The PDK used here is ASAP7 with modified .lib files: the timing, capacitance and power values were changed, while the .lef, .gds and wire RC files are unchanged. All results below are for the modified .lib, and differ from what the original PDK gives.

$ cat src/rtl/rv_mem_pkg.sv
// Shared definitions for the instruction/data memory-port arbiter:
// FSM states, request owner encoding and the data-streak default.
package rv_mem_pkg;

  localparam int MAX_DSTREAK_DEF = 4;

  typedef enum logic [1:0] {
    ST_IDLE = 2'd0,
    ST_REQ  = 2'd1,
    ST_WAIT = 2'd2
  } arb_state_e;

  typedef enum logic {
    OWN_FETCH = 1'b0,
    OWN_DATA  = 1'b1
  } owner_e;

endpackage

$ cat src/rtl/mem_arbiter.sv
// Two-master (fetch/data) arbiter onto a single memory port with one outstanding
// transaction; data has priority but a waiting fetch is served after MAX_DSTREAK data grants.
module mem_arbiter
  import rv_mem_pkg::*;
#(
  parameter int ADDR_W      = 64,
  parameter int MAX_DSTREAK = MAX_DSTREAK_DEF
) (
  input  logic              clock,
  input  logic              reset,
  input  logic              if_req_i,
  input  logic [ADDR_W-1:0] if_addr_i,
  output logic              if_gnt_o,
  output logic              if_rvalid_o,
  output logic [31:0]       if_rdata_o,
  input  logic              d_req_i,
  input  logic              d_we_i,
  input  logic [ADDR_W-1:0] d_addr_i,
  input  logic [63:0]       d_wdata_i,
  input  logic [7:0]        d_wstrb_i,
  output logic              d_gnt_o,
  output logic              d_rvalid_o,
  output logic [63:0]       d_rdata_o,
  output logic              m_req_o,
  output logic              m_we_o,
  output logic [ADDR_W-1:0] m_addr_o,
  output logic [63:0]       m_wdata_o,
  output logic [7:0]        m_wstrb_o,
  input  logic              m_gnt_i,
  input  logic              m_rvalid_i,
  input  logic [63:0]       m_rdata_i
);

  localparam int              SW         = $clog2(MAX_DSTREAK + 1);
  localparam logic [SW-1:0]   STREAK_MAX = SW'(MAX_DSTREAK);

  arb_state_e        state_q,  state_d;
  owner_e            owner_q,  owner_d;
  logic [SW-1:0]     streak_q, streak_d;
  logic [ADDR_W-1:0] addr_q,   addr_d;
  logic              we_q,     we_d;
  logic [63:0]       wdata_q,  wdata_d;
  logic [7:0]        wstrb_q,  wstrb_d;

  logic if_gnt;
  logic d_gnt;
  logic fetch_wins;
  logic rsp_valid;

  always_comb begin
    // NOTE: every variable written here gets a default first, so no path can infer a latch.
    state_d    = state_q;
    owner_d    = owner_q;
    streak_d   = streak_q;
    addr_d     = addr_q;
    we_d       = we_q;
    wdata_d    = wdata_q;
    wstrb_d    = wstrb_q;
    if_gnt     = 1'b0;
    d_gnt      = 1'b0;
    fetch_wins = if_req_i && (!d_req_i || (streak_q == STREAK_MAX));

    unique case (state_q)
      ST_IDLE: begin
        if (fetch_wins) begin
          if_gnt   = 1'b1;
          owner_d  = OWN_FETCH;
          addr_d   = if_addr_i;
          we_d     = 1'b0;
          wdata_d  = '0;
          wstrb_d  = '0;
          streak_d = '0;
          state_d  = ST_REQ;
        end else if (d_req_i) begin
          d_gnt   = 1'b1;
          owner_d = OWN_DATA;
          addr_d  = d_addr_i;
          we_d    = d_we_i;
          wdata_d = d_wdata_i;
          wstrb_d = d_wstrb_i;
          state_d = ST_REQ;
          // Only data grants that overtake a waiting fetch count towards its starvation limit.
          if (if_req_i && (streak_q != STREAK_MAX)) streak_d = streak_q + SW'(1);
        end
      end
      ST_REQ: begin
        if (m_gnt_i) state_d = ST_WAIT;
      end
      ST_WAIT: begin
        if (m_rvalid_i) state_d = ST_IDLE;
      end
      default: state_d = ST_IDLE;
    endcase
  end

  // NOTE: sequential state uses non-blocking assignments so every flop samples pre-edge values.
  always_ff @(posedge clock or negedge reset) begin
    if (!reset) begin
      state_q  <= ST_IDLE;
      owner_q  <= OWN_FETCH;
      streak_q <= '0;
      addr_q   <= '0;
      we_q     <= 1'b0;
      wdata_q  <= '0;
      wstrb_q  <= '0;
    end else begin
      state_q  <= state_d;
      owner_q  <= owner_d;
      streak_q <= streak_d;
      addr_q   <= addr_d;
      we_q     <= we_d;
      wdata_q  <= wdata_d;
      wstrb_q  <= wstrb_d;
    end
  end

  // Grants answer live requests in the same cycle, so they are masked while reset is held.
  assign if_gnt_o = if_gnt & reset;
  assign d_gnt_o  = d_gnt & reset;

  assign m_req_o   = (state_q == ST_REQ);
  assign m_we_o    = we_q;
  assign m_addr_o  = addr_q;
  assign m_wdata_o = wdata_q;
  assign m_wstrb_o = wstrb_q;

  // Responses outside WAIT are stray (e.g. from an abandoned transaction) and are dropped.
  assign rsp_valid   = (state_q == ST_WAIT) && m_rvalid_i;
  assign if_rvalid_o = rsp_valid && (owner_q == OWN_FETCH);
  assign d_rvalid_o  = rsp_valid && (owner_q == OWN_DATA);

  assign d_rdata_o  = m_rdata_i;
  assign if_rdata_o = addr_q[2] ? m_rdata_i[63:32] : m_rdata_i[31:0];

endmodule

$ cat config.mk
export PLATFORM = asap7
export DESIGN_NAME = mem_arbiter
export DESIGN_NICKNAME = d
export VERILOG_FILES = /design/src/rtl/rv_mem_pkg.sv /design/src/rtl/mem_arbiter.sv
export SDC_FILE = /design/constraint.sdc
export NUM_CORES = 1
export LEC_CHECK = 0
export BUFFER_PORTS_ARGS = -buffer_cell BUFx4_ASAP7_75t_R
export CAP_MARGIN = 10
export CELL_PAD_IN_SITES_DETAIL_PLACEMENT = 1
export CELL_PAD_IN_SITES_GLOBAL_PLACEMENT = 1
export CORE_MARGIN = 2.5
export CORE_UTILIZATION = 31
export CORNER = WC
export DETAILED_ROUTE_END_ITERATION = 12
export GPL_ROUTABILITY_DRIVEN = 0
export HOLD_SLACK_MARGIN = 10.0
export PLACE_DENSITY = 0.89
export SLEW_MARGIN = 20
export SYNTH_ARGS = -nofsm -noshare
export SYNTH_HDL_FRONTEND = slang
export SYNTH_SLANG_ARGS = --single-unit
export WC_NLDM_LIB_FILES = /design/modified/asap7sc7p5t_AO_RVT_SS_nldm_211120.lib /design/modified/asap7sc7p5t_INVBUF_RVT_SS_nldm_220122.lib /design/modified/asap7sc7p5t_OA_RVT_SS_nldm_211120.lib /design/modified/asap7sc7p5t_SIMPLE_RVT_SS_nldm_211120.lib /design/modified/asap7sc7p5t_SEQ_RVT_SS_nldm_220123.lib
$ cat constraint.sdc
# times in ps, capacitances in fF
create_clock -name clock -period 430 [get_ports clock]
set_clock_uncertainty 10 [all_clocks]
set_input_delay 43 -clock clock [delete_from_list [all_inputs] [get_ports clock]]
set_output_delay 43 -clock clock [all_outputs]
set_load 1 [all_outputs]
$ cat asap7_excerpts/config.mk
# Excerpt of asap7/config.mk
# A value set with ?= is a default, which the design's own settings replace.
export DONT_USE_CELLS          = *x1p*_ASAP7* *xp*_ASAP7*
export DONT_USE_CELLS          += SDF* ICG*
export IO_PLACER_H             ?= M4
export IO_PLACER_V             ?= M5
export MIN_ROUTING_LAYER       ?= M2
export MIN_CLK_ROUTING_LAYER   ?= M4
export MAX_ROUTING_LAYER       ?= M7
$ cat asap7_excerpts/tech.lef
# Excerpt of asap7/lef/asap7_tech_1x_201209.lef
LAYER M1
  TYPE ROUTING ;
  DIRECTION VERTICAL ;
  PITCH 0.036 ;
  WIDTH 0.018 ;
END M1
LAYER M2
  TYPE ROUTING ;
  DIRECTION HORIZONTAL ;
  WIDTH 0.018 ;
  PITCH 0.045 0.036 ;
END M2
LAYER M3
  TYPE ROUTING ;
  DIRECTION VERTICAL ;
  PITCH 0.036 ;
  WIDTH 0.018 ;
END M3
LAYER M4
  TYPE ROUTING ;
  DIRECTION HORIZONTAL ;
  PITCH 0.048 ;
  WIDTH 0.024 ;
END M4
LAYER M5
  TYPE ROUTING ;
  DIRECTION VERTICAL ;
  PITCH 0.048 ;
  WIDTH 0.024 ;
END M5
LAYER M6
  TYPE ROUTING ;
  DIRECTION HORIZONTAL ;
  PITCH 0.064 ;
  WIDTH 0.032 ;
END M6
LAYER M7
  TYPE ROUTING ;
  DIRECTION VERTICAL ;
  PITCH 0.064 ;
  WIDTH 0.032 ;
  TYPE ROUTING ;
  DIRECTION VERTICAL ;
END M7
# Excerpt of asap7/lef/asap7sc7p5t_28_R_1x_220121a.lef
SITE asap7sc7p5t
  CLASS CORE ;
  SIZE 0.054 BY 0.270 ;
END asap7sc7p5t
$ cat asap7_excerpts/setRC.tcl
# Excerpt of asap7/setRC.tcl
# kohm/um and fF/um, for estimates until the routed wires are extracted.
set_layer_rc -layer M2 -resistance 4.62311E-02 -capacitance 1.84542E-01
set_layer_rc -layer M3 -resistance 3.63251E-02 -capacitance 1.53955E-01
set_layer_rc -layer M4 -resistance 2.03083E-02 -capacitance 1.89434E-01
set_layer_rc -layer M5 -resistance 1.93005E-02 -capacitance 1.71593E-01
set_layer_rc -layer M6 -resistance 1.18619E-02 -capacitance 1.76146E-01
set_layer_rc -layer M7 -resistance 1.25311E-02 -capacitance 1.47030E-01
set_wire_rc -signal -resistance 3.23151E-02 -capacitance 1.73323E-01
set_wire_rc -clock -resistance 5.13971E-02 -capacitance 1.44549E-01
$ cat asap7_excerpts/modified/cells.lib
/* Modified .lib (not the original ASAP7 values) */
/* An excerpt, not the whole library; the values are the modified ones that the flow read. Cells:
   for some kinds of gate, the type with the most total area after synthesis of run 1. Some cells of
   the worst setup path after layout of run 1 are included. Delay tables are given for some arcs of
   that path, cut to the rows and columns near its slews and loads. Where several tables fit an
   arc's edges, the slowest sets its delay; tables that set no delay on this path are left out.
   Further tables are examples, with their first few index points only. All files have the units and
   conditions of the first. Everything else is left out. */
/* /design/modified/asap7sc7p5t_AO_RVT_SS_nldm_211120.lib (modified) */
library (asap7sc7p5t_AO_RVT_SS_nldm_211120) {
  delay_model : table_lookup;
  capacitive_load_unit (1,ff);
  leakage_power_unit : "1pW";
  time_unit : "1ps";
  voltage_unit : "1V";
  nom_voltage : 0.63;
  lu_table_template (delay_template_7x7_x1) {
    variable_1 : input_net_transition;
    variable_2 : total_output_net_capacitance;
  }
  power_lut_template (power_template_7x7_x1) {
    variable_1 : input_transition_time;
    variable_2 : total_output_net_capacitance;
  }
  cell (AO21x1_ASAP7_75t_R) {
    area : 0.08748;
    pin (Y) {
      direction : output;
      function : "(A1 * A2) + (B)";
      timing () {
        related_pin : "A1";
        timing_sense : positive_unate;
        timing_type : combinational;
        cell_fall (delay_template_7x7_x1) {
          index_1 ("10, 20");
          index_2 ("0.72, 1.44");
          values ( \
            "45.6407, 52.5066", \
            "49.9081, 56.692" \
          );
        }
      }
    }
    pin (A1) {
      direction : input;
      capacitance : 0.555666;
      rise_capacitance : 0.555666;
      fall_capacitance : 0.547625;
    }
    pin (A2) {
      direction : input;
      capacitance : 0.570512;
      rise_capacitance : 0.570255;
      fall_capacitance : 0.570512;
    }
    pin (B) {
      direction : input;
      capacitance : 0.571472;
      rise_capacitance : 0.567368;
      fall_capacitance : 0.571472;
    }
  }
  cell (AO22x1_ASAP7_75t_R) {
    area : 0.13122;
    leakage_power () {
      value : 845.667;
    }
    pin (Y) {
      direction : output;
      function : "(A1 * A2) + (B1 * B2)";
      internal_power () {
        related_pin : "B2";
        when : "(!A1 * !A2 * B1)";
        rise_power (power_template_7x7_x1) {
          index_1 ("5, 10");
          index_2 ("0.72, 1.44");
          values ( \
            "0.121866, 0.126412", \
            "0.119565, 0.123832" \
          );
        }
      }
    }
    pin (A1) {
      direction : input;
      capacitance : 0.375208;
      rise_capacitance : 0.375208;
      fall_capacitance : 0.373698;
    }
    pin (A2) {
      direction : input;
      capacitance : 0.411133;
      rise_capacitance : 0.408568;
      fall_capacitance : 0.411133;
    }
    pin (B1) {
      direction : input;
      capacitance : 0.399395;
      rise_capacitance : 0.399395;
      fall_capacitance : 0.394228;
    }
    pin (B2) {
      direction : input;
      capacitance : 0.427011;
      rise_capacitance : 0.427011;
      fall_capacitance : 0.426814;
    }
  }
}
/* /design/modified/asap7sc7p5t_INVBUF_RVT_SS_nldm_220122.lib (modified) */
library (asap7sc7p5t_INVBUF_RVT_SS_nldm_211120) {
  lu_table_template (delay_template_7x7_x1) {
    variable_1 : input_net_transition;
    variable_2 : total_output_net_capacitance;
  }
  cell (BUFx2_ASAP7_75t_R) {
    area : 0.0729;
    leakage_power () {
      value : 1716.17;
    }
    pin (Y) {
      direction : output;
      function : "A";
    }
    pin (A) {
      direction : input;
      capacitance : 0.471045;
      rise_capacitance : 0.471045;
      fall_capacitance : 0.470929;
    }
  }
  cell (BUFx3_ASAP7_75t_R) {
    area : 0.08748;
    pin (Y) {
      direction : output;
      function : "A";
      timing () {
        related_pin : "A";
        timing_sense : positive_unate;
        timing_type : combinational;
        cell_fall (delay_template_7x7_x1) {
          index_1 ("20, 40");
          index_2 ("1.44, 2.88");
          values ( \
            "26.476, 29.4591", \
            "32.5945, 35.5549" \
          );
        }
      }
    }
    pin (A) {
      direction : input;
      capacitance : 0.546568;
      rise_capacitance : 0.54652;
      fall_capacitance : 0.546568;
    }
  }
  cell (INVx1_ASAP7_75t_R) {
    area : 0.04374;
    leakage_power () {
      value : 339.436;
    }
    pin (Y) {
      direction : output;
      function : "!A";
    }
    pin (A) {
      direction : input;
      capacitance : 0.555615;
      rise_capacitance : 0.555615;
      fall_capacitance : 0.554988;
    }
  }
  cell (INVx2_ASAP7_75t_R) {
    area : 0.05832;
    pin (Y) {
      direction : output;
      function : "!A";
      timing () {
        related_pin : "A";
        timing_sense : negative_unate;
        timing_type : combinational;
        cell_fall (delay_template_7x7_x1) {
          index_1 ("20, 40, 80");
          index_2 ("1.44, 2.88, 5.76");
          values ( \
            "14.5694, 19.3153, 27.3829", \
            "19.6504, 26.2575, 36.2366", \
            "26.5266, 35.9155, 49.8025" \
          );
        }
      }
    }
    pin (A) {
      direction : input;
      capacitance : 1.06499;
      rise_capacitance : 1.06499;
      fall_capacitance : 1.06334;
    }
  }
}
/* /design/modified/asap7sc7p5t_OA_RVT_SS_nldm_211120.lib (modified) */
library (asap7sc7p5t_OA_RVT_SS_nldm_211120) {
  lu_table_template (delay_template_7x7_x1) {
    variable_1 : input_net_transition;
    variable_2 : total_output_net_capacitance;
  }
  cell (OA22x2_ASAP7_75t_R) {
    area : 0.1458;
    leakage_power () {
      value : 1865.78;
    }
    pin (Y) {
      direction : output;
      function : "(A1 * B1) + (A1 * B2) + (A2 * B1) + (A2 * B2)";
      timing () {
        related_pin : "B1";
        timing_sense : positive_unate;
        timing_type : combinational;
        when : "(A1 * !A2 * !B2)";
        cell_fall (delay_template_7x7_x1) {
          index_1 ("20, 40");
          index_2 ("1.44, 2.88");
          values ( \
            "47.2558, 53.3897", \
            "52.6697, 58.7962" \
          );
        }
      }
    }
    pin (A1) {
      direction : input;
      capacitance : 0.454958;
      rise_capacitance : 0.451246;
      fall_capacitance : 0.454958;
    }
    pin (A2) {
      direction : input;
      capacitance : 0.489293;
      rise_capacitance : 0.489234;
      fall_capacitance : 0.489293;
    }
    pin (B1) {
      direction : input;
      capacitance : 0.414675;
      rise_capacitance : 0.414675;
      fall_capacitance : 0.414323;
    }
    pin (B2) {
      direction : input;
      capacitance : 0.462006;
      rise_capacitance : 0.462006;
      fall_capacitance : 0.457327;
    }
  }
}
/* /design/modified/asap7sc7p5t_SIMPLE_RVT_SS_nldm_211120.lib (modified) */
library (asap7sc7p5t_SIMPLE_RVT_SS_nldm_211120) {
  lu_table_template (delay_template_7x7_x1) {
    variable_1 : input_net_transition;
    variable_2 : total_output_net_capacitance;
  }
  power_lut_template (power_template_7x7_x1) {
    variable_1 : input_transition_time;
    variable_2 : total_output_net_capacitance;
  }
  cell (AND2x2_ASAP7_75t_R) {
    area : 0.08748;
    leakage_power () {
      value : 1106.65;
    }
    pin (Y) {
      direction : output;
      function : "(A * B)";
      timing () {
        related_pin : "A";
        timing_sense : positive_unate;
        timing_type : combinational;
        cell_rise (delay_template_7x7_x1) {
          index_1 ("5, 10");
          index_2 ("1.44, 2.88");
          values ( \
            "25.7818, 30.9513", \
            "27.081, 32.2479" \
          );
        }
      }
      internal_power () {
        related_pin : "B";
        rise_power (power_template_7x7_x1) {
          index_1 ("5, 10");
          index_2 ("1.44, 2.88, 5.76");
          values ( \
            "0.133294, 0.139102, 0.14426", \
            "0.131664, 0.137087, 0.142386" \
          );
        }
      }
    }
    pin (A) {
      direction : input;
      capacitance : 0.456446;
      rise_capacitance : 0.456446;
      fall_capacitance : 0.445897;
    }
    pin (B) {
      direction : input;
      capacitance : 0.500196;
      rise_capacitance : 0.499686;
      fall_capacitance : 0.500196;
    }
  }
  cell (NAND2x1_ASAP7_75t_R) {
    area : 0.08748;
    leakage_power () {
      value : 1030.1;
    }
    pin (Y) {
      direction : output;
      function : "(!A) + (!B)";
      timing () {
        related_pin : "A";
        timing_sense : negative_unate;
        timing_type : combinational;
        cell_rise (delay_template_7x7_x1) {
          index_1 ("5, 10, 20");
          index_2 ("0.72, 1.44, 2.88");
          values ( \
            "20.5308, 27.0409, 39.7867", \
            "22.786, 29.3519, 42.1506", \
            "27.6382, 34.1643, 46.9634" \
          );
        }
      }
    }
    pin (A) {
      direction : input;
      capacitance : 1.10063;
      rise_capacitance : 1.10063;
      fall_capacitance : 1.06198;
    }
    pin (B) {
      direction : input;
      capacitance : 1.10009;
      rise_capacitance : 1.09998;
      fall_capacitance : 1.10009;
    }
  }
  cell (NOR2x1_ASAP7_75t_R) {
    area : 0.08748;
    leakage_power () {
      value : 1393.11;
    }
    pin (Y) {
      direction : output;
      function : "(!A * !B)";
      timing () {
        related_pin : "A";
        timing_sense : negative_unate;
        timing_type : combinational;
        cell_rise (delay_template_7x7_x1) {
          index_1 ("5, 10");
          index_2 ("0.72, 1.44");
          values ( \
            "18.5465, 24.7311", \
            "20.7171, 26.9477" \
          );
        }
      }
    }
    pin (A) {
      direction : input;
      capacitance : 0.82738;
      rise_capacitance : 0.803521;
      fall_capacitance : 0.82738;
    }
    pin (B) {
      direction : input;
      capacitance : 0.840976;
      rise_capacitance : 0.840976;
      fall_capacitance : 0.839459;
    }
  }
  cell (TIEHIx1_ASAP7_75t_R) {
    area : 0.04374;
    leakage_power () {
      value : 0.733538;
    }
    pin (H) {
      direction : output;
      function : "1";
    }
  }
  cell (XOR2x2_ASAP7_75t_R) {
    area : 0.16038;
    leakage_power () {
      value : 3390.28;
    }
    pin (Y) {
      direction : output;
      function : "(A * !B) + (!A * B)";
      timing () {
        related_pin : "A";
        timing_sense : positive_unate;
        timing_type : combinational;
        when : "!B";
        cell_rise (delay_template_7x7_x1) {
          index_1 ("5, 10, 20");
          index_2 ("1.44, 2.88, 5.76");
          values ( \
            "32.7206, 38.7684, 49.1889", \
            "34.1634, 40.1983, 50.6114", \
            "36.6488, 42.6835, 53.0798" \
          );
        }
      }
    }
    pin (A) {
      direction : input;
      capacitance : 0.999761;
      rise_capacitance : 0.924538;
      fall_capacitance : 0.999761;
    }
    pin (B) {
      direction : input;
      capacitance : 1.06336;
      rise_capacitance : 1.06336;
      fall_capacitance : 1.05392;
    }
  }
}
/* /design/modified/asap7sc7p5t_SEQ_RVT_SS_nldm_220123.lib (modified) */
library (asap7sc7p5t_SEQ_RVT_SS_nldm_220123) {
  lu_table_template (delay_template_7x7) {
    variable_1 : input_net_transition;
    variable_2 : total_output_net_capacitance;
  }
  power_lut_template (passive_power_template_7x1) {
    variable_1 : input_transition_time;
  }
  cell (DFFASRHQNx1_ASAP7_75t_R) {
    area : 0.37908;
    leakage_power () {
      value : 2482.72;
    }
    pin (QN) {
      direction : output;
      function : "IQN";
      timing () {
        related_pin : "CLK";
        timing_sense : non_unate;
        timing_type : rising_edge;
        cell_rise (delay_template_7x7) {
          index_1 ("10, 20");
          index_2 ("0.72, 1.44, 2.88, 5.76");
          values ( \
            "80.3432, 88.8145, 102.832, 126.039", \
            "84.2103, 92.6897, 106.709, 129.916" \
          );
        }
      }
    }
    pin (CLK) {
      direction : input;
      capacitance : 0.373225;
      rise_capacitance : 0.373225;
      fall_capacitance : 0.372721;
      internal_power () {
        when : "(!D * !RESETN * !SETN * !QN)";
        rise_power (passive_power_template_7x1) {
          index_1 ("5, 10, 20");
          values ( \
            "0.345997, 0.343434, 0.339376" \
          );
        }
      }
    }
    pin (D) {
      direction : input;
      capacitance : 0.453917;
      rise_capacitance : 0.453917;
      fall_capacitance : 0.448656;
    }
    pin (RESETN) {
      direction : input;
      capacitance : 0.605461;
      rise_capacitance : 0.605461;
      fall_capacitance : 0.602917;
    }
    pin (SETN) {
      direction : input;
      capacitance : 0.882713;
      rise_capacitance : 0.882713;
      fall_capacitance : 0.882274;
    }
    ff (IQN,IQNN) {
      clear : "!SETN";
      clocked_on : "CLK";
      next_state : "!D";
      preset : "!RESETN";
    }
  }
}
The following results are with the modified .lib, not the original.
# The excerpt's cells in the synthesized netlist of run 1
synth_cell_usage:
  columns: ["cell_type", "n", "total_area_um2"]
  rows:
  - ["DFFASRHQNx1", 143, 54.208]
  - ["AO22x1", 74, 9.710]
  - ["AND2x2", 108, 9.448]
  - ["OA22x2", 64, 9.331]
  - ["INVx1", 208, 9.098]
  - ["AO21x1", 101, 8.835]
  - ["BUFx2", 113, 8.238]
  - ["NOR2x1", 65, 5.686]
  - ["BUFx3", 4, 0.350]
  - ["NAND2x1", 3, 0.262]
  - ["XOR2x2", 1, 0.160]
  - ["INVx2", 1, 0.058]
  - ["TIEHIx1", 1, 0.044]
  - ["types not in the excerpt (7)", 22, 2.668]
  - ["all cells", 908, 118.098]

# Slew, load and delay along the final worst setup path of run 1
# Extracted parasitics: loads include the wires, and delays are computed at the effective capacitance, not at the whole load.
layout_path_start:
  kind: "flip-flop to flip-flop"
  launch_clk_at_ps: 107.1
layout_path_arcs:
  columns: ["cell_type", "arc", "edges", "wire_delay_in_ps", "input_slew_ps", "load_cap_fF", "arc_delay_ps"]
  rows:
  - ["DFFASRHQNx1", "CLK -> QN", "rise -> rise", 0.0, 19.4, 2.00, 97.8]
  - ["INVx2", "A -> Y", "rise -> fall", 0.2, 52.2, 1.90, 24.0]
  - ["BUFx3", "A -> Y", "fall -> fall", 0.2, 25.7, 1.84, 29.0]
  - ["AO32x2", "A1 -> Y", "fall -> fall", 0.1, 12.3, 2.72, 87.0]
  - ["BUFx6f", "A -> Y", "fall -> fall", 0.4, 44.0, 12.28, 40.3]
  - ["BUFx6f", "A -> Y", "fall -> fall", 1.3, 26.2, 3.62, 27.9]
  - ["BUFx12f", "A -> Y", "fall -> fall", 0.2, 12.1, 5.32, 22.5]
  - ["AO21x1", "A1 -> Y", "fall -> fall", 1.0, 11.6, 1.42, 52.9]
  - ["OA22x2", "B1 -> Y", "fall -> fall", 0.2, 35.2, 0.89, 49.0]
layout_path_end:
  t_arrival_ps: 541.4
  required_ps: 515.7
  path_slack_ps: -25.7

The following results are with the modified .lib, not the original.
==> results of run 1 <==
==> worst reg2reg max path, delay by kind of cell (launching register included) <==
kind,cells,stage delay (ps)
buffers and inverters,5,146
AO/OA/AOI/OAI,3,190
flip-flops,1,98
==> flip-flops by register name, indices dropped and copies added (netlist names) <==
| name | flops |
|---|---|
| m_addr_o | 64 |
| m_wdata_o | 64 |
| m_wstrb_o | 8 |
| streak_q | 3 |
| state_q | 2 |
| m_we_o | 1 |
| owner_q | 1 |
==> power by group <==
| group | total, uW | switching (uW) | internal, uW |
|---|---|---|---|
| logic | 1490 | 515 | 969 |
| clock network | 349 | 115 | 235 |
| registers | 904 | 47.4 | 856 |
| total | 2740 | 677 | 2060 |
==> worst min-delay path by stage <==
stage | end | slack, ps
detailed placement | streak_q[1] | 51
global route | m_addr_o[12] | 8
finish | m_addr_o[40] | 19
CTS | m_addr_o[50] | 10
floorplan | m_addr_o[0] | 4
global placement | streak_q[0] | 51
==> cell type report <==
| cell class | instances | area, um^2 |
|---|---|---|
| Tap cell | 142 | 4.14 |
| Multi-Input combinational cell | 431 | 46.8 |
| Clock inverter | 8 | 0.627 |
| Sequential cell | 143 | 54.2 |
| Tie cell | 143 | 6.25 |
| Timing Repair Buffer | 778 | 79.1 |
| Inverter | 209 | 9.29 |
| Fill cell | 2655 | 168 |
| Clock buffer | 24 | 4.18 |
==> cell usage after synthesis <==
library cell / count / area [um^2]
BUFx2_ASAP7_75t_R: 113 / 8.24
AND4x1_ASAP7_75t_R: 4 / 0.408
NOR2x1_ASAP7_75t_R: 65 / 5.69
AO21x1_ASAP7_75t_R: 101 / 8.84
AO31x2_ASAP7_75t_R: 1 / 0.233
OAI21x1_ASAP7_75t_R: 1 / 0.117
INVx1_ASAP7_75t_R: 208 / 9.10
DFFASRHQNx1_ASAP7_75t_R: 143 / 54.2
AND2x2_ASAP7_75t_R: 108 / 9.45
BUFx6f_ASAP7_75t_R: 7 / 1.02
OA22x2_ASAP7_75t_R: 64 / 9.33
AO32x1_ASAP7_75t_R: 2 / 0.233
TIEHIx1_ASAP7_75t_R: 1 / 0.0437
OA21x2_ASAP7_75t_R: 3 / 0.306
INVx2_ASAP7_75t_R: 1 / 0.0583
XOR2x2_ASAP7_75t_R: 1 / 0.160
NAND2x1_ASAP7_75t_R: 3 / 0.262
BUFx3_ASAP7_75t_R: 4 / 0.350
AO22x1_ASAP7_75t_R: 74 / 9.71
AND3x1_ASAP7_75t_R: 4 / 0.350
==> repair_timing <==
item,4_1_cts,5_1_grt
hold buffers,145,53
setup buffers,14,13
cloned,7,13
hold endpoints to repair,175,78
pin swaps,35,87
setup endpoints to repair,81,124
gates resized for setup,122,85
==> layout by cell type, fill, tap and decap left out, types with 16 or more instances in the layout <==
cell type / n
BUFx4_ASAP7_75t_R: 473
INVx1_ASAP7_75t_R: 205
BUFx2_ASAP7_75t_R: 202
DFFASRHQNx1_ASAP7_75t_R: 143
TIEHIx1_ASAP7_75t_R: 143
AO21x1_ASAP7_75t_R: 101
AND2x2_ASAP7_75t_R: 93
AO22x1_ASAP7_75t_R: 70
OA22x2_ASAP7_75t_R: 64
NOR2x1_ASAP7_75t_R: 51
BUFx5_ASAP7_75t_R: 32
BUFx6f_ASAP7_75t_R: 29
BUFx12f_ASAP7_75t_R: 23
BUFx3_ASAP7_75t_R: 20
BUFx10_ASAP7_75t_R: 16
==> stage by stage <==
step	instances	TNS, ps	util	worst slack, ps	instance area, um^2
final	1878	-799	0.549	-25.7	205
after global routing	1878	-2156	0.549	-38.6	205
after CTS	1806	-682	0.524	-43.6	195
after detailed placement	1608	-120	0.468	-14.8	174
after global placement	1608	-44.2	0.468	-6.64	174
after floorplan	1050	0	-	2.16	124
==> layer usage <==
layer | vias to the layer above | global-route usage | part of all wire | wire length (um)
M1 | 4289 | - | - | -
M2 | 6537 | 0.178 | 0.28 | 1730
M3 | 1105 | 0.229 | 0.49 | 3060
M4 | 385 | 0.0795 | 0.14 | 895
M5 | 2 | 0.0709 | 0.092 | 578
M6 | 0 | 0 | 0 | 0
M7 | - | 0 | 0 | 0
==> kinds of logic after synthesis <==
group	synth area share
AO/OA/AOI/OAI	0.244
XOR/XNOR	0.00136
other	0.000370
AND/OR/NAND/NOR	0.137
buffers and inverters	0.159
flip-flops	0.459
==> results, run 1 <==
- The average wire per cell in the routed design is 3.33 um.
- In the routed layout, each cell is associated on average with a via count of 6.56.
- Setup violations remaining at the end of the flow were counted as 80.
- The post-DP HPWL is 4130 um.
- The total DRC errors in the routed layout is 0.
- Entering global routing, the biggest net connects 73 pins.
- Synthesis inferred 143 register bits.
- The area growth from synthesis to layout is 73.3%.
- The total area inside the core boundary comes to 373 um^2.
- Summed over all layers, the global routing overflow is 0.
- The worst-case vdd ir drop is 0.00436 V.
- The average size of a mapped cell is 0.130 um^2.
- The run finished, with violations left.
- Of the cells placed in the final design, the portion with a size suffix greater than 1 is 0.582.
- The number of maximum-capacitance violations is 0.
- Together, buffers and inverters on the worst path number 5.
- For this configuration, the core starts out at a cell density of 0.317.
- The startpoint type of the worst setup path is a flip-flop.
- The source-to-sink clock delay at the later pin of the worst-skew pair is 108 ps.
- The checks that failed: negative setup slack.
- The number of unique standard cell types used by synthesis is 20.
- The slowest stage of the critical path belongs to the cell DFFASRHQNx1_ASAP7_75t_R.
- The startpoint of the lowest-slack register-to-register path is streak_q[2].
- The endpoint identified for the worst register-to-register timing path is m_addr_o[39].
- Following the worst setup path forward leads to its endpoint at m_addr_o[39].
- Of the available clock period, the critical path in the final layout requires 1.06.
- The worst register-to-register path has a depth of 8.
- The number of detailed-routing iterations run before antenna repair is 4.
- Counting the buffers created by CTS gives 17.
- For this run, the slowest stage of the critical path takes 98 ps.
- The total number of nets in the final design is 1994.
- In this run the core area contains 71 standard-cell rows.
- Wires add up to 6260 um.
- The H-tree generated during clock tree synthesis spans 4 levels.
- Traced cell by cell, the critical path runs through INVx2, BUFx3, AO32x2, BUFx6f, BUFx6f, BUFx12f, AO21x1, OA22x2.
- The wire length of the first global-routing pass is 8120 um.
- The die is 24.5 um wide.
- The master cell of the clock root buffer is BUFx4_ASAP7_75t_R.
- The total number of cells along the worst setup path is 8.
- The global routing usage summed across all routing layers is 0.113.
- The final number of max-transition violations is 0.
- The count of routing violations after the opening detailed-route iteration is 270.
- The number of global-route vias before repair came to 11600.
- For this design the top-level I/O count stands at 509.
- The total clock sinks is 143.
- Hold is met by 18.5 ps.
- The antenna diode count is 0.
- The largest buffer count on any clock path is 2.
- Summed over all cells, the static leakage comes to 1.94 uW.
- In this run the tightest slew margin relative to its limit is 0.408.
- The worst hold path begins at if_addr_i[40].
- The register area share after synthesis is 0.459.
- Of all nets on the critical path, the largest fanout is 8.
- STA classifies the critical path endpoint as a flip-flop.
- The worst hold-check path type is input port to flip-flop.
- The synthesis warning total is 1.
- The die outline area is 601 um^2.
- The reg-to-reg setup timing slack is -26 ps.
- The maximum frequency from static timing analysis is 2190 MHz.
- For the finished layout, the period the worst path requires is 456 ps.
- Setup slack on the critical path of the routed design comes to -25.7 ps.
- The launch point of the worst path is streak_q[2].
- The required time at the worst-slack endpoint is 516 ps.
- Setup repair after global routing could not meet its margin everywhere.
- The number of routed nets with antenna violations is 0.
- The transition at the pin with the smallest max-transition slack is 189 ps.
- For this design the ratio of total power to cell area is 13400 nW/um^2.
- The data arrival time at the worst-slack endpoint is 541 ps.
- The cell area after synthesis is 118 um^2.
- The floorplan step set the die height to 24.5 um.
- The gate count after technology mapping is 908.
- The routed layout has 12300 vias.
- The CTS clock-pin slew for the worst setup and hold paths is 19 ps.
- The count of buffers from port buffering is 508.
- The number of endpoints with negative hold slack in the final report came to 0.
- The total power consumption of the routed design is 2740 uW.
- TritonCTS built the clock tree.
- The family with the most delay on the worst path is compound AO/OA/AOI/OAI gates.
- The critical path is of the flip-flop to flip-flop type.
- In this design, the critical path's most frequently occurring cell is BUFx6f_ASAP7_75t_R.
- The cell depth of the worst hold path is 3.
Power figures use the tool's default switching activity.
==> inputs of run 2 (changes only) <==
--- a/config.mk
+++ b/config.mk
@@ -5,17 +5,18 @@
 export SDC_FILE = /design/constraint.sdc
 export NUM_CORES = 1
 export LEC_CHECK = 0
+export ABC_AREA = 1
 export BUFFER_PORTS_ARGS = -buffer_cell BUFx4_ASAP7_75t_R
 export CAP_MARGIN = 10
 export CELL_PAD_IN_SITES_DETAIL_PLACEMENT = 1
 export CELL_PAD_IN_SITES_GLOBAL_PLACEMENT = 1
 export CORE_MARGIN = 2.5
-export CORE_UTILIZATION = 31
+export CORE_UTILIZATION = 32
 export CORNER = WC
 export DETAILED_ROUTE_END_ITERATION = 12
 export GPL_ROUTABILITY_DRIVEN = 0
 export HOLD_SLACK_MARGIN = 10.0
-export PLACE_DENSITY = 0.89
+export PLACE_DENSITY = 0.9
 export SLEW_MARGIN = 20
 export SYNTH_ARGS = -nofsm -noshare
 export SYNTH_HDL_FRONTEND = slang
The following results are with the modified .lib, not the original.
==> run 2 against run 1 <==
Compared with the run above: the flow still finishes with violations (negative setup slack); worst setup slack lost 0.10 ps; non-clock buffer count grew 289; count of clock-buffer cells in the layout shrank 2; routed wire length grew 22%; sequential cell count is the same; synthesized area grew 8.0%; sequential power grew 5.3%; largest cell class unchanged.
==> results, run 2 <==
- The fraction of final layout cells with drive strength greater than 1 is 0.529 (-0.0531).
- The count of buffers from port buffering was 508 (unchanged).
- The transition at the pin with the smallest max-transition slack is 221 ps (+31.5 ps).
- The minimum clock period is 456 ps (+0.103 ps).
- The gate count after technology mapping was 1059 (+17%).
- In this run the worst hold path is classified as input port to flip-flop.
- The required time at the worst-slack endpoint is 377 ps (-139 ps).
- The fraction of M3 tracks used by global routing was 0.250 (+0.0211).
- The cell area after synthesis was 128 um^2 (+8.0%).
- The register cell area after layout is 54.2 um^2 (unchanged).
- The leakage component of the power is 2.17 uW (+12%).
- The final number of max-transition violations is 0 (unchanged).
- The critical path endpoint category is an output port.
- The source-to-sink clock delay at the later pin of the worst-skew pair is 108 ps (about the same).
- The die height is 25.0 um (+1.8%).
- The data arrival time at the worst-slack endpoint is 403 ps (-139 ps).
- The run finished, with violations left.
- The antenna diode count is 0 (unchanged).
- The area growth from synthesis to layout is 80.6%.
- The via total after detailed routing came to 15500 (+26%).
- The number of global-route vias before repair was 13900 (+20%).
- The core outline area came to 392 um^2 (+5.1%).
- The number of maximum-capacitance violations is 0 (unchanged).
- The total wire length is 7610 um (+22%).
- The starting density of the core is 0.326 (+0.00867).
- The M2 demand-to-capacity share in global routing is 0.225 (+0.0470).
- The worst max-slew margin expressed relative to the limit is 0.310 (-0.0983).
- The number of routed nets with antenna violations is 0 (unchanged).
- By area the synthesized netlist is led by DFFASRHQNx1_ASAP7_75t_R, OAI21x1_ASAP7_75t_R, INVx1_ASAP7_75t_R.
- The horizontal die dimension was 25.0 um (+1.8%).
- The CTS tree is built.
- The total area of multi-input combinational cells is 50.8 um^2 (+8.4%).
- The final worst slack is -25.8 ps (-0.103 ps).
- The fraction of post-synthesis cell area in the top cell type by area came to 0.425 (-0.0339).
- The wire length of the first global-routing pass was 9290 um (+14%).
- The TritonCTS buffer count is 17 (unchanged).
- The total DRC errors in the routed layout is 0 (unchanged).
- The final design utilization is 0.588 (+0.0387).
- The critical path goes through AND3x2, BUFx16f, AND3x1, BUFx4f.
- The maximum frequency from static timing analysis is 2190 MHz (about the same).
- The CTS clock-pin slew for the worst setup and hold paths is 22 ps (+3 ps).
- The startpoint type of the worst setup path is a flip-flop.
- The count of filler cells inserted in the layout is 3089 (+16%).
- The share of flip-flops with an asynchronous set or reset is 1.00 (unchanged).
- For this run, the leading register cell type out of synthesis is DFFASRHQNx1_ASAP7_75t_R.
- The number of detailed-routing iterations run before antenna repair is 4 (unchanged).
- The critical setup path kind is flip-flop to output port.
- The final reports fail on negative setup slack.
- The number of unique standard cell types used by synthesis was 19 (-5.0%).
- The master cell of the clock root buffer is BUFx4_ASAP7_75t_R.
- The die outline area came to 623 um^2 (+3.7%).
- The average wire per cell in the routed design is 3.30 um (-1.1%).
- The setup-violating endpoint count in the final report is 54 (-33%).
- Leaving out fill and tap cells, the most frequent cells in the layout are BUFx2_ASAP7_75t_R, BUFx4_ASAP7_75t_R, INVx1_ASAP7_75t_R.
- The number of endpoints with negative hold slack in the final report is 0 (unchanged).
- The largest net degree at the start of global routing is 67 (-8.2%).
- The standard-cell row count is 73 (+2.8%).
- The total number of nets in the final design is 2421 (+21%).
- The synthesis-stage register bit count is 143 (unchanged).
- The total clock sinks is 143 (unchanged).
- The count of H-tree levels built during CTS is 4 (unchanged).
- The average size of a mapped cell came to 0.120 um^2 (-7.4%).
- The most frequent standard cell in the layout excluding fill and tap cells is BUFx2_ASAP7_75t_R.
- For this design, the slowest cell found on the critical path is DFFASRHQNx1_ASAP7_75t_R.
- The count of routing violations after the opening detailed-route iteration is 251 (-7.0%).
- Setup repair after global routing could not meet its margin everywhere.
- The total global routing overflow is 0 (unchanged).
- The largest total area in the synthesized netlist belongs to DFFASRHQNx1_ASAP7_75t_R.
- The number of I/O pins came to 509 (unchanged).
- The leading cell type by number of instances after synthesis is INVx1_ASAP7_75t_R.
- The largest buffer count on any clock path is 2 (unchanged).
- The final worst-path cycle share is 1.06 (about the same).
- The register area share after synthesis came to 0.425 (-0.0339).
- The global routing usage summed across all routing layers is 0.124 (+0.0106).
- The M4 usage is 0.0791 (-0.000408).
- In this run the most used layer during global routing was M3.
- The critical-path maximum fanout is 52 (+44).
- The post-DP HPWL is 4350 um (+5.3%).
- The number of placed cells counting well taps is 1751 (+8.9%).
- The worst-case vdd ir drop is 0.00392 V (-10%).
- The number of vias per cell is 6.73 (+2.6%).
- The power per standard cell area is 12900 nW/um^2 (-3.3%).
- The setup TNS after final layout is -525 ps (+274 ps).
- The post-layout instance count excluding filler cells is 2308 (+23%).
- In the synthesized netlist, the cells that appear most often are INVx1_ASAP7_75t_R, OAI21x1_ASAP7_75t_R, DFFASRHQNx1_ASAP7_75t_R.
- The delay of the slowest cell on the worst path is 97 ps (about the same).
- The synthesis warning total is 1 (unchanged).
run 2: cell types whose count changed after synthesis, moves of 2 or more:
cell | previous run | this run
AND2x2_ASAP7_75t_R | 108 | 36
AO22x1_ASAP7_75t_R | 74 | 0
BUFx2_ASAP7_75t_R | 113 | 122
BUFx12f_ASAP7_75t_R | 0 | 6
AND4x1_ASAP7_75t_R | 4 | 2
AO21x1_ASAP7_75t_R | 101 | 34
INVx1_ASAP7_75t_R | 208 | 285
AND3x1_ASAP7_75t_R | 4 | 71
NOR2x1_ASAP7_75t_R | 65 | 1
OR3x1_ASAP7_75t_R | 0 | 137
AO32x1_ASAP7_75t_R | 2 | 0
OA21x2_ASAP7_75t_R | 3 | 1
OA22x2_ASAP7_75t_R | 64 | 0
OAI21x1_ASAP7_75t_R | 1 | 204
run 2: kinds of logic (layout without fill, tap and decap cells):
family / Yosys count / count (layout) / synth area share
simple gates: 251 / 251 / 0.172
flops: 143 / 143 / 0.425
xor+xnor: 1 / 1 / 0.00126
compound gates: 240 / 240 / 0.212
buf+inv: 423 / 1384 / 0.189
other cells: 1 / 143 / 0.000343
run 2: where the power goes:
part           switching (uW)  total (uW)  internal, uW
logic                     652        1650          1000
clock network             126         373           247
registers                 104         952           848
total                     882        2980          2100
run 2: critical path: cells and delay by family, from the launching register on:
family        cells  cell delay, ps
flops             1              97
buf+inv           2              62
simple gates      2             104
run 2: path summary, 6_finish.rpt:
check	slack, ps	endpoint	depth (start not counted)	from
max in group asynchronous	205	m_wdata_o[32]	7	reset
min	15	m_addr_o[16]	5	if_addr_i[16]
min reg2reg	87	owner_q	1	owner_q
max	-26	if_gnt_o	4	state_q[1]
min in group asynchronous	26	m_wdata_o[14]	6	reset
max reg2reg	-17	m_addr_o[61]	9	state_q[1]
run 2: repair_timing:
action	4_1_cts	5_1_grt
setup buffers	10	8
endpoints found under the setup margin	34	85
gates cloned	4	6
hold buffers	360	140
pin swaps	20	12
resized for setup	85	41
hold endpoints to repair	173	64
run 2: cell type report:
cell class	instances	share of cell area
clock buffers	22	0.0187
inverters	286	0.0548
flip-flops and latches	143	0.235
well taps	146	0.0185
tie cells	143	0.0272
multi-input cells	492	0.221
repair buffers	1067	0.420
clock inverters	9	0.00424
run 2: layer usage:
metal | wire, um | part of all wire
M7 | 0 | 0
M6 | 1 | 0.00013
M5 | 578 | 0.076
M4 | 1190 | 0.16
M3 | 3680 | 0.48
M2 | 2160 | 0.28
run 2: through the flow:
step           hold slack, ps  power (uW)  area, um^2  setup WS (ps)
2_1_floorplan            3.62        1710         134           40.0
3_3_place_gp             43.6        2290         182           34.1
3_5_place_dp             44.7        2310         182           22.5
4_1_cts                 -35.3        2830         217          -15.2
5_1_grt                  9.07        3050         230          -37.1
6_report                 15.4        2980         230          -25.8
